### src/rtl/centroid_div_if.sv
`default_nettype none
// ============================================================================
// Module      : centroid_div_if
// Description : Bundle of the start/operand and result signals of
//               centroid_div.
//               master : drives eof, m00, m10 and m01; observes the results.
//               slave  : the divider; consumes the operands and drives
//                        x_c, y_c, valid, busy, div_zero and overrun.
// Revision    : 1.0 - initial release
// ============================================================================
interface centroid_div_if #(
    parameter int DW = 30,
    parameter int NW = 21,
    parameter int QW = 11
) ();
    logic          eof;
    logic [NW-1:0] m00;
    logic [DW-1:0] m10;
    logic [DW-1:0] m01;
    logic [QW-1:0] x_c;
    logic [QW-1:0] y_c;
    logic          valid;
    logic          busy;
    logic          div_zero;
    logic          overrun;

    modport master (
        output eof, m00, m10, m01,
        input  x_c, y_c, valid, busy, div_zero, overrun
    );

    modport slave (
        input  eof, m00, m10, m01,
        output x_c, y_c, valid, busy, div_zero, overrun
    );
endinterface
`default_nettype wire

### src/rtl/centroid_div.sv
`default_nettype none
// ============================================================================
// Module      : centroid_div
// Description : End-of-frame centroid divider. On eof it latches the pixel
//               count m00 and the moments m10/m01, then runs two restoring
//               dividers in parallel (one quotient bit per clock, MSB first,
//               DW iterations) to produce x_c = floor(m10/m00) and
//               y_c = floor(m01/m00), each saturated to 2^QW-1.
//               m00 == 0 finishes after a single cycle with div_zero set.
// Ports       : clk, rst (synchronous, active-high)
//               bus.eof/m00/m10/m01          - start pulse and operands
//               bus.x_c/y_c/div_zero         - results, held until next valid
//               bus.valid                    - one-cycle result strobe
//               bus.busy                     - division in progress
//               bus.overrun                  - sticky: eof seen while busy
// Revision    : 1.0 - initial release
// ============================================================================
module centroid_div #(
    parameter int DW = 30,
    parameter int NW = 21,
    parameter int QW = 11
) (
    input  wire logic      clk,
    input  wire logic      rst,
    centroid_div_if.slave  bus
);
    localparam int CW = (DW > 1) ? $clog2(DW) : 1;

    localparam logic [0:0] S_IDLE = 1'b0;
    localparam logic [0:0] S_DIV  = 1'b1;

    logic [0:0]    r_state;
    logic [0:0]    w_next_state;

    logic [CW-1:0] r_cnt;
    logic [NW-1:0] r_m00;
    // Each of these holds the dividend at start; quotient bits are shifted in
    // at the LSB while dividend bits leave at the MSB, so after DW steps the
    // register holds the full DW-bit quotient.
    logic [DW-1:0] r_qdx;
    logic [DW-1:0] r_qdy;
    logic [NW:0]   r_remx;
    logic [NW:0]   r_remy;

    logic [QW-1:0] r_xc;
    logic [QW-1:0] r_yc;
    logic          r_valid;
    logic          r_div_zero;
    logic          r_overrun;

    logic          w_busy;
    logic          w_start;
    logic          w_zero;
    logic          w_iter;
    logic          w_last;

    // One restoring step per divider. The shifted remainder is kept one bit
    // wider than the stored remainder so the compare sees every bit.
    logic [NW+1:0] w_shx;
    logic [NW+1:0] w_shy;
    logic          w_gex;
    logic          w_gey;
    logic [NW:0]   w_diffx;
    logic [NW:0]   w_diffy;
    logic [NW:0]   w_nremx;
    logic [NW:0]   w_nremy;
    logic [DW-1:0] w_nqx;
    logic [DW-1:0] w_nqy;

    function automatic logic [QW-1:0] sat(input logic [DW-1:0] q);
        if (|q[DW-1:QW]) begin
            return '1;
        end
        return q[QW-1:0];
    endfunction

    // ---------------------------------------------------------------- FSM
    always_ff @(posedge clk) begin
        if (rst) begin
            r_state <= S_IDLE;
        end else begin
            r_state <= w_next_state;
        end
    end

    always_comb begin
        w_next_state = r_state;
        case (r_state)
            S_IDLE:  if (bus.eof) w_next_state = S_DIV;
            S_DIV:   if (w_zero || w_last) w_next_state = S_IDLE;
            default: w_next_state = S_IDLE;
        endcase
    end

    always_comb begin
        w_busy  = (r_state == S_DIV);
        w_start = (r_state == S_IDLE) && bus.eof;
        w_zero  = w_busy && (r_m00 == '0);
        w_iter  = w_busy && (r_m00 != '0);
        w_last  = w_iter && (r_cnt == CW'(DW - 1));
    end

    // ----------------------------------------------------------- datapath
    always_comb begin
        w_shx   = {r_remx, r_qdx[DW-1]};
        w_shy   = {r_remy, r_qdy[DW-1]};
        w_gex   = (w_shx >= {2'b00, r_m00});
        w_gey   = (w_shy >= {2'b00, r_m00});
        w_diffx = w_shx[NW:0] - {1'b0, r_m00};
        w_diffy = w_shy[NW:0] - {1'b0, r_m00};
        w_nremx = w_gex ? w_diffx : w_shx[NW:0];
        w_nremy = w_gey ? w_diffy : w_shy[NW:0];
        w_nqx   = {r_qdx[DW-2:0], w_gex};
        w_nqy   = {r_qdy[DW-2:0], w_gey};
    end

    always_ff @(posedge clk) begin
        if (rst) begin
            r_cnt      <= '0;
            r_m00      <= '0;
            r_qdx      <= '0;
            r_qdy      <= '0;
            r_remx     <= '0;
            r_remy     <= '0;
            r_xc       <= '0;
            r_yc       <= '0;
            r_valid    <= 1'b0;
            r_div_zero <= 1'b0;
            r_overrun  <= 1'b0;
        end else begin
            r_valid <= 1'b0;
            if (w_start) begin
                r_m00  <= bus.m00;
                r_qdx  <= bus.m10;
                r_qdy  <= bus.m01;
                r_remx <= '0;
                r_remy <= '0;
                r_cnt  <= '0;
            end else if (w_zero) begin
                r_xc       <= '0;
                r_yc       <= '0;
                r_div_zero <= 1'b1;
                r_valid    <= 1'b1;
            end else if (w_iter) begin
                r_remx <= w_nremx;
                r_remy <= w_nremy;
                r_qdx  <= w_nqx;
                r_qdy  <= w_nqy;
                r_cnt  <= r_cnt + CW'(1);
                if (w_last) begin
                    r_xc       <= sat(w_nqx);
                    r_yc       <= sat(w_nqy);
                    r_div_zero <= 1'b0;
                    r_valid    <= 1'b1;
                end
            end
            // A start request during a division is dropped but remembered.
            if (bus.eof && w_busy) begin
                r_overrun <= 1'b1;
            end
        end
    end

    assign bus.x_c      = r_xc;
    assign bus.y_c      = r_yc;
    assign bus.valid    = r_valid;
    assign bus.busy     = w_busy;
    assign bus.div_zero = r_div_zero;
    assign bus.overrun  = r_overrun;
endmodule
`default_nettype wire
### src/flat_wrapper.sv
// flat-port wrapper written by rule: the top's interface ports become plain ports
module centroid_div_flat 
#(
    parameter int DW = 30,
    parameter int NW = 21,
    parameter int QW = 11
)
  (clk, rst, bus_eof, bus_m00, bus_m10, bus_m01, bus_x_c, bus_y_c, bus_valid, bus_busy, bus_div_zero, bus_overrun);
  centroid_div_if #(.DW(DW), .NW(NW), .QW(QW)) bus_i ();
  input  wire logic clk;
  input  wire logic rst;
  input wire logic [$bits(bus_i.eof)-1:0] bus_eof;
  input wire logic [$bits(bus_i.m00)-1:0] bus_m00;
  input wire logic [$bits(bus_i.m10)-1:0] bus_m10;
  input wire logic [$bits(bus_i.m01)-1:0] bus_m01;
  output wire logic [$bits(bus_i.x_c)-1:0] bus_x_c;
  output wire logic [$bits(bus_i.y_c)-1:0] bus_y_c;
  output wire logic [$bits(bus_i.valid)-1:0] bus_valid;
  output wire logic [$bits(bus_i.busy)-1:0] bus_busy;
  output wire logic [$bits(bus_i.div_zero)-1:0] bus_div_zero;
  output wire logic [$bits(bus_i.overrun)-1:0] bus_overrun;
  assign bus_i.eof = bus_eof;
  assign bus_i.m00 = bus_m00;
  assign bus_i.m10 = bus_m10;
  assign bus_i.m01 = bus_m01;
  assign bus_x_c = bus_i.x_c;
  assign bus_y_c = bus_i.y_c;
  assign bus_valid = bus_i.valid;
  assign bus_busy = bus_i.busy;
  assign bus_div_zero = bus_i.div_zero;
  assign bus_overrun = bus_i.overrun;
  centroid_div #(.DW(DW), .NW(NW), .QW(QW)) u_core (.clk(clk), .rst(rst), .bus(bus_i));
endmodule
### config.mk
export PLATFORM = asap7
export DESIGN_NAME = centroid_div_flat
export DESIGN_NICKNAME = d
export VERILOG_FILES = /design/src/rtl/centroid_div_if.sv /design/src/rtl/centroid_div.sv /design/src/flat_wrapper.sv
export SDC_FILE = /design/constraint.sdc
export NUM_CORES = 1
export LEC_CHECK = 0
export ABC_AREA = 1
export BUFFER_PORTS_ARGS = -buffer_cell BUFx3_ASAP7_75t_R
export CAP_MARGIN = 20
export CORE_UTILIZATION = 65
export CORNER = TC
export CTS_CLUSTER_SIZE = 20
export DETAILED_ROUTE_END_ITERATION = 10
export PLACE_DENSITY_LB_ADDON = 0.25
export SYNTH_ARGS = -nofsm -noshare
export SYNTH_HDL_FRONTEND = slang
export SYNTH_SLANG_ARGS = --single-unit
### constraint.sdc
# times in ps, capacitances in fF
create_clock -name clk -period 760 [get_ports clk]
set_clock_uncertainty 5 [all_clocks]
set_input_delay 76 -clock clk [delete_from_list [all_inputs] [get_ports clk]]
set_output_delay 76 -clock clk [all_outputs]
set_load 2 [all_outputs]
==> results of run 1 <==
cell type report:
cell class                 count  area, sq um
clock buffer                  19         4.24
clock inverter                12         2.23
fill                        1300         69.5
inverter                     205         9.08
multi-input combinational    954          105
sequential                   156         45.5
tap                          116         3.38
timing repair buffer         127         11.0
power by group:
group	switching [mW]	internal (mW)	leakage [nW]
registers	0.0211	0.267	34.8
clock network	0.115	0.129	8.25
logic	0.212	0.136	112
Yosys cell counts, types with 4 or more instances:
master	count
OA21x2	85
AOI21x1	178
INVx1	198
BUFx2	50
BUFx6f	12
AO221x1	27
OAI21x1	94
AND4x1	13
NOR2x1	100
XOR2x2	36
NOR2x2	9
AND2x2	25
XNOR2x2	34
NOR3x1	9
OR2x2	9
AOI22x1	26
BUFx3	5
MAJx2	4
NAND3x1	7
DFFHQNx1	156
AO21x1	69
INVx2	6
NAND2x2	9
OR3x1	6
AND3x1	15
XNOR2x1	4
NAND2x1	179
OA211x2	9
critical path, stage by stage, from the launching register on:
cell and delay (ps):
DFFHQNx1 95, AND4x1 48, NAND2x1 12, NOR2x1 17, AO21x2 79, INVx3 91
BUFx3 81, OR3x1 51, AOI21x1 13
logic make-up (layout without fill, tap and decap cells):
kind of cell / after synthesis / count (layout)
xor gates and xnor gates: 74 / 74
and+or+nand+nor: 385 / 385
DFF: 156 / 156
AOI/OAI and AO/OA: 489 / 489
adders and majority gates: 6 / 6
buffers and inverters: 276 / 363
path summary, 6_finish.rpt:
path                                          to  slack, ps       startpoint  depth (start not counted)
worst max-delay path            u_core.r_qdy[25]        219  u_core.r_m00[5]                          8
worst max register to register  u_core.r_qdy[25]        219  u_core.r_m00[5]                          8
worst min register to register   u_core.r_qdx[4]         50  u_core.r_qdx[4]                          1
worst min-delay path            u_core.r_qdy[10]          3      bus_m01[10]                          3
stage by stage:
stage               setup slack (ps)  instance area, sq um  hold slack, ps  std cells
finish                           219                   180            3.13       1589
global placement                 242                   173            49.7       1548
detailed placement               240                   173            50.0       1548
floorplan                        420                   166            48.1       1386
CTS                              229                   179           0.439       1579
global route                     201                   180           0.596       1589
metal layers:
metal  vias to the layer above  wire, microns  track usage (%)
M1                        4684              -                -
M5                           0             68             2.12
M4                          70            376             3.29
M6                           0              0                0
M7                           -              0                0
M2                        6454           1190             29.2
M3                         734           1740             26.9
flip-flops by register name, summed over array words and instances, names as in the netlist:
name	cells
u_core.bus.busy	1
u_core.r_remx	22
u_core.bus.y_c	11
u_core.bus.x_c	11
u_core.bus.overrun	1
u_core.r_cnt	5
u_core.r_m00	21
u_core.r_qdx	30
u_core.r_qdy	30
u_core.bus.valid	1
u_core.r_remy	22
u_core.bus.div_zero	1
what timing repair did:
item | in CTS | in global routing
hold buffers | 0 | 10
gates resized for setup | 0 | 0
hold endpoints to repair | 0 | 10
setup buffers | 0 | 0
endpoints found under the setup margin | 0 | 0
==> flow_summary.ini, run 1 <==
[run_status]
status = complete, no violations

[run]
maxCapViolations = 0

[clock_network]
cts-root-buf = BUFx4
cts_max_level = 4
clk_path_buf_depth = 2
insertion_delay_ps = 88
cts_sinks = 156
clk_pin_slew_ps = 22
cts_tree = done
cts-buffers-inserted = 17

[finish]
drive_gt1_share_pct = 26.3
mostFrequentLayoutCell = INVx1
layout_common_cells = 198 x INVx1, 179 x NAND2x1, 178 x AOI21x1
nets = 1547
utilization_pct = 72.1
syn_to_final_growth_pct = 8.60
antenna_cells = 0

[timing]
period_needed_ps = 541
setup-tns-final_ps = 0
setup_viol = 0
fmaxAchievable_mhz = 1850
period_share_pct = 71.2
slew_violations = 0
worstMarginPinSlew_ps = 257
final-hold-violation-count = 0
grt_setup_unrepaired = no
slew_headroom_pct = 19.8

[placement]
dp_hpwl_mm = 2.51
gp_congestion = 0.586
port_buffers = 109

[min_path]
hold_class = input pin to flip-flop

[detailed_routing]
ant_nets = 0
vias = 11900
firstDrtPassIters = 4
postRouteWirelength_mm = 3.37
wl_per_cell_microns = 2.12
drc = 0
avgViaCountPerCell = 7.52
drt_iter0_markers = 266

[yosys]
synth_comb_area_leader = compound AO/OA/AOI/OAI gates
synth_area_per_cell_sq_um = 0.120
synth_largest_area_cell = DFFHQNx1
synth_fa_ha_area_share_pct = 0.563
yosys.area_share.simple_pct = 21.9
yosys_most_used_dff = DFFHQNx1
synth_compound_area_share_pct = 33.4
synth-warning-count = 1
synth_top_area_share_pct = 27.5
synthCells = 1386
syn_nets = 1472
yosys.area_share.xor_xnor_pct = 7.20
netlist_area_sq_um = 166
async_reset_ff_share_pct = 0
synth_seq_area_share_pct = 27.5
synth_cell_types = 35
yosys_register_bits = 156
ys_top_cells_by_area = DFFHQNx1 27%, AOI21x1 13%, NAND2x1 9.5%

[global_route]
grt_max_degree = 55
grt_pass1_vias = 11100
grtUsageTotal_pct = 12.7
grt_pass1_wl_mm = 5.41
grt-ovfl-total = 0

[power_and_ir_drop]
p_leak_nw = 156
power.density_nw_per_um2 = 4890
finalPower_mw = 0.880
vdd_drop_max_mv = 2.17

[setup_path]
cp.required_ps = 819
end_kind = flip-flop
cp_max_fo = 54
arrival_ps = 600
startpoint_type = flip-flop
crit_type = flip-flop to flip-flop

[floorplan]
ioPinCount = 110
die_y_microns = 18.0
fp-row-count = 58
die_area_sq_um = 323
initial_core_util_pct = 66.4
fp.dieW_microns = 18.0
core_sq_um = 249
Note: power is estimated with default switching activity, not from simulation.
==> run 2, diff against run 1 <==
--- a/config.mk
+++ b/config.mk
@@ -8,7 +8,7 @@
 export ABC_AREA = 1
 export BUFFER_PORTS_ARGS = -buffer_cell BUFx3_ASAP7_75t_R
 export CAP_MARGIN = 20
-export CORE_UTILIZATION = 65
+export CORE_UTILIZATION = 61
 export CORNER = TC
 export CTS_CLUSTER_SIZE = 20
 export DETAILED_ROUTE_END_ITERATION = 10
==> constraint.sdc (replaced) <==
# times in ps, capacitances in fF
create_clock -name clk -period 514 [get_ports clk]
set_clock_uncertainty 5 [all_clocks]
set_input_delay 51.4 -clock clk [delete_from_list [all_inputs] [get_ports clk]]
set_output_delay 51.4 -clock clk [all_outputs]
set_load 2 [all_outputs]
==> flow_summary.ini, run 2 (same netlist as run 1, synthesis figures left out) <==
[run_status]
status = complete, no violations

[finish]
layout_common_cells = 198 x INVx1, 179 x NAND2x1, 178 x AOI21x1
drive_gt1_share_pct = 31.6
antenna_cells = 0
utilization_pct = 70.8
stdcell_area_sq_um = 188
reg_top3 = u_core.r_qdx (30), u_core.r_qdy (30)
syn_to_final_growth_pct = 13.7
nets = 1660
mostFrequentLayoutCell = INVx1

[global_route]
grt-ovfl-total = 0
grtUsageTotal_pct = 12.4
grt_max_degree = 79
grt_pass1_wl_mm = 5.62
grt_pass1_vias = 11600

[clock_network]
cts_max_level = 4
clk_pin_slew_ps = 18
cts-buffers-inserted = 17
cts_tree = done
cts-resized-gates = 0
cts_sinks = 156
clk_path_buf_depth = 2
cts-root-buf = BUFx4
insertion_delay_ps = 89

[placement]
dp_hpwl_mm = 2.52
gp_congestion = 0.581
post_dp_cell_area_sq_um = 173
port_buffers = 109

[timing]
setup-tns-final_ps = 0
fmaxAchievable_mhz = 2180
slew_headroom_pct = 24.6
worstMarginPinSlew_ps = 241
period_needed_ps = 458
final-hold-violation-count = 0
period_share_pct = 89.1
slew_violations = 0
grt_setup_unrepaired = no
setup_viol = 0
hold_ws_ps = 2.95

[power_and_ir_drop]
internal-power_mw = 0.781
p_seq_share_pct = 32.8
switching_power_mw = 0.520
p_leak_nw = 163
p_sw_share_pct = 40.0
power.density_nw_per_um2 = 6900
clock_power_share_pct = 26.5
vdd_drop_max_mv = 4.01
combPwrFrac_pct = 40.7

[detailed_routing]
vias = 12300
avgViaCountPerCell = 7.22
ant_nets = 0
wl_per_cell_microns = 2.05
drc = 0
postRouteWirelength_mm = 3.51
firstDrtPassIters = 5
drt_iter0_markers = 238

[setup_path]
arrival_ps = 531
crit_type = flip-flop to flip-flop
cp_max_fo = 36
cp.required_ps = 587
startpoint_type = flip-flop
end_kind = flip-flop

[floorplan]
initial_core_util_pct = 62.3
fp.dieW_microns = 18.5
fp-row-count = 60
die_area_sq_um = 342
ioPinCount = 110
die_y_microns = 18.5
core_sq_um = 266

[min_path]
hold_class = input pin to flip-flop

[run]
maxCapViolations = 0
## run 2: cell count changes in the layout (fill, tap and decap cells not counted), sizes merged
cell,delta
BUF,+112
CKINVDC,+1
## run 2: timing repair
item	CTS	global route
hold buffers	112	7
setup buffers	0	0
hold endpoints to repair	75	7
## run 2: worst max-delay path: stages, from the launching register on
cell,delay [ps]
DFFHQNx1,97
AND4x1,48
NAND2x1,12
NOR2x1,17
AO21x2,57
INVx3,57
NAND2x1,46
NOR2x1,33
INVx2,22
OA21x2,27
NOR2x1,10
## run 2: path summary, 6_finish.rpt
| path | start | endpoint | slack [ps] | cells past startpoint |
|---|---|---|---|---|
| worst max-delay path | u_core.r_m00[5] | u_core.r_cnt[3] | 56 | 10 |
| worst min-delay path | bus_m10[28] | u_core.r_qdx[28] | 3 | 4 |
| worst max register to register | u_core.r_m00[5] | u_core.r_cnt[3] | 56 | 10 |
| worst min register to register | u_core.r_qdx[18] | u_core.r_qdx[18] | 50 | 1 |
## run 2: area by class of cell
class | count | area, sq um
clock buffer | 18 | 3.81
clock inverter | 13 | 2.55
fill | 1285 | 77.6
inverter | 205 | 9.08
multi-input combinational | 954 | 105
sequential | 156 | 45.5
tap | 120 | 3.50
timing repair buffer | 240 | 19.4
## run 2: layer usage
layer  share of wire, %  wire, microns  global-route usage (%)
M7                    0              0                       0
M6                    0              0                       0
M5                  1.7             60                    1.87
M4                   10            368                    3.44
M3                   50           1760                    25.7
M2                   37           1310                    29.3
## run 2: stage by stage
| stage | setup slack, ps | cells | total power [mW] |
|---|---|---|---|
| after floorplan | 174 | 1386 | 0.910 |
| after global placement | 80.6 | 1556 | 0.946 |
| after detailed placement | 71.5 | 1556 | 0.950 |
| after CTS | 69.0 | 1699 | 1.30 |
| after global routing | 46.3 | 1706 | 1.34 |
| final | 56.1 | 1706 | 1.30 |
## run 2: power by group through the flow
| stage | combinational, mW | sequential [mW] | clock (mW) |
|---|---|---|---|
| 3_5_place_dp | 0.511 | 0.439 | 0 |
| 4_1_cts | 0.527 | 0.426 | 0.345 |
| 6_report | 0.530 | 0.426 | 0.345 |
| 5_1_grt | 0.554 | 0.428 | 0.355 |
| 2_1_floorplan | 0.481 | 0.429 | 0 |
| 3_3_place_gp | 0.507 | 0.439 | 0 |
==> run 3, diff against run 2 <==
--- a/config.mk
+++ b/config.mk
@@ -8,6 +8,7 @@
 export ABC_AREA = 1
 export BUFFER_PORTS_ARGS = -buffer_cell BUFx3_ASAP7_75t_R
 export CAP_MARGIN = 20
+export CORE_ASPECT_RATIO = 1.25
 export CORE_UTILIZATION = 61
 export CORNER = TC
 export CTS_CLUSTER_SIZE = 20
==> flow_summary.ini, run 3 (same netlist as run 1, synthesis figures left out) <==
[timing]
worstMarginPinSlew_ps = 217
fmaxAchievable_mhz = 2430
period_share_pct = 80.1
final-hold-violation-count = 0
grt_setup_unrepaired = no
period_needed_ps = 412
timing.final.ws_setup_ps = 102
slew_violations = 0
setup_viol = 0
setup-tns-final_ps = 0
slew_headroom_pct = 32.1

[global_route]
grt_pass1_wl_mm = 5.55
grtUsageTotal_pct = 12.4
grt_max_degree = 71
grt_pass1_vias = 11600
grt-ovfl-total = 0

[floorplan]
die_y_microns = 20.4
fp.dieW_microns = 16.7
fp-row-count = 67
initial_core_util_pct = 62.4
die_area_sq_um = 342
ioPinCount = 110
core_sq_um = 266

[min_path]
hold_class = input pin to flip-flop

[detailed_routing]
postRouteWirelength_mm = 3.46
routed-wl-m3_mm = 1.84
vias = 12200
wl_per_cell_microns = 2.01
drt_iter0_markers = 175
avgViaCountPerCell = 7.10
drc = 0
firstDrtPassIters = 4
routedLengthm2_mm = 1.23
wl_m4_microns = 321
ant_nets = 0
routed.top_layer = M5

[finish]
layout_common_cells = 198 x INVx1, 179 x NAND2x1, 178 x AOI21x1
seq_area_sq_um = 45.5
drive_gt1_share_pct = 31.6
nets = 1660
reg_top3 = u_core.r_qdx (30), u_core.r_qdy (30)
utilization_pct = 71.0
antenna_cells = 0
filler_cell_count = 1303
syn_to_final_growth_pct = 13.8
multiInputGateArea_sq_um = 105
mostFrequentLayoutCell = INVx1

[clock_network]
cts_max_level = 4
insertion_delay_ps = 86
cts-root-buf = BUFx4
clk_pin_slew_ps = 19
cts_sinks = 156
clk_path_buf_depth = 2
cts_tree = done
cts_setup_buffers = 0
cts-buffers-inserted = 17

[setup_path]
end_kind = flip-flop
worstPathCellList = AND4x1, NAND2x1, NOR2x1, AO21x2, INVx3, NAND2x1, NOR2x1, INVx2, OAI21x1, AOI21x1
arrival_ps = 477
cp.required_ps = 579
slowest_stage = DFFHQNx1
crit_type = flip-flop to flip-flop
startpoint_type = flip-flop
cp_max_fo = 46
max_stage_delay_ps = 101

[placement]
port_buffers = 109
dp_hpwl_mm = 2.51
preCtsSetupSlack_ps = 103
gp_congestion = 0.586

[power_and_ir_drop]
power.density_nw_per_um2 = 6860
finalPower_mw = 1.29
p_leak_nw = 163
vdd_drop_max_mv = 3.14

[run_status]
status = complete, no violations

[run]
maxCapViolations = 0
==> run 3: worst max-delay path: cells and delay by family, from the launching register on <==
kind	cells	cell delay (ps)
simple gates	5	153
compound gates	3	64
flops	1	101
buf+inv	2	67
==> run 3: final cells by class <==
class | count | share of cell area (%)
clock buffers | 20 | 2.16
clock inverters | 11 | 1.07
inverters | 205 | 4.82
multi-input cells | 954 | 55.4
flip-flops and latches | 156 | 24.1
well taps | 134 | 2.07
repair buffers | 240 | 10.3
==> run 3: path summary, 6_finish.rpt <==
kind	start	endpoint	slack, ps	depth (start not counted)
setup / recovery	u_core.r_m00[5]	u_core.r_cnt[2]	102	10
hold / removal	rst	u_core.bus.x_c[10]	8	2
setup reg to reg	u_core.r_m00[5]	u_core.r_cnt[2]	102	10
hold reg to reg	u_core.r_qdx[5]	u_core.r_qdx[5]	50	1
==> run 3: metal layers <==
layer | up-vias | global-route usage (%)
M7 | - | 0
M6 | 0 | 0
M5 | 0 | 2.28
M4 | 70 | 3.04
M3 | 647 | 27.7
M2 | 6588 | 26.7
M1 | 4910 | -
==> run 3: report_power, final <==
part	internal, mW	switching, mW
clock	0.179	0.161
sequential	0.395	0.0320
combinational	0.213	0.315
==> run 3: through the flow <==
step           instance area, sq um  instances  hold WS (ps)
6_report                        189       1720          7.67
5_1_grt                         189       1720          3.45
4_1_cts                         188       1715         0.512
3_5_place_dp                    174       1569          50.1
3_3_place_gp                    174       1569          49.3
2_1_floorplan                   166       1386          48.1
==> run 3: repair_timing <==
| item | in CTS | in global routing |
|---|---|---|
| hold endpoints to repair | 78 | 5 |
| hold buffers | 115 | 5 |
| gates resized for setup | 0 | 0 |
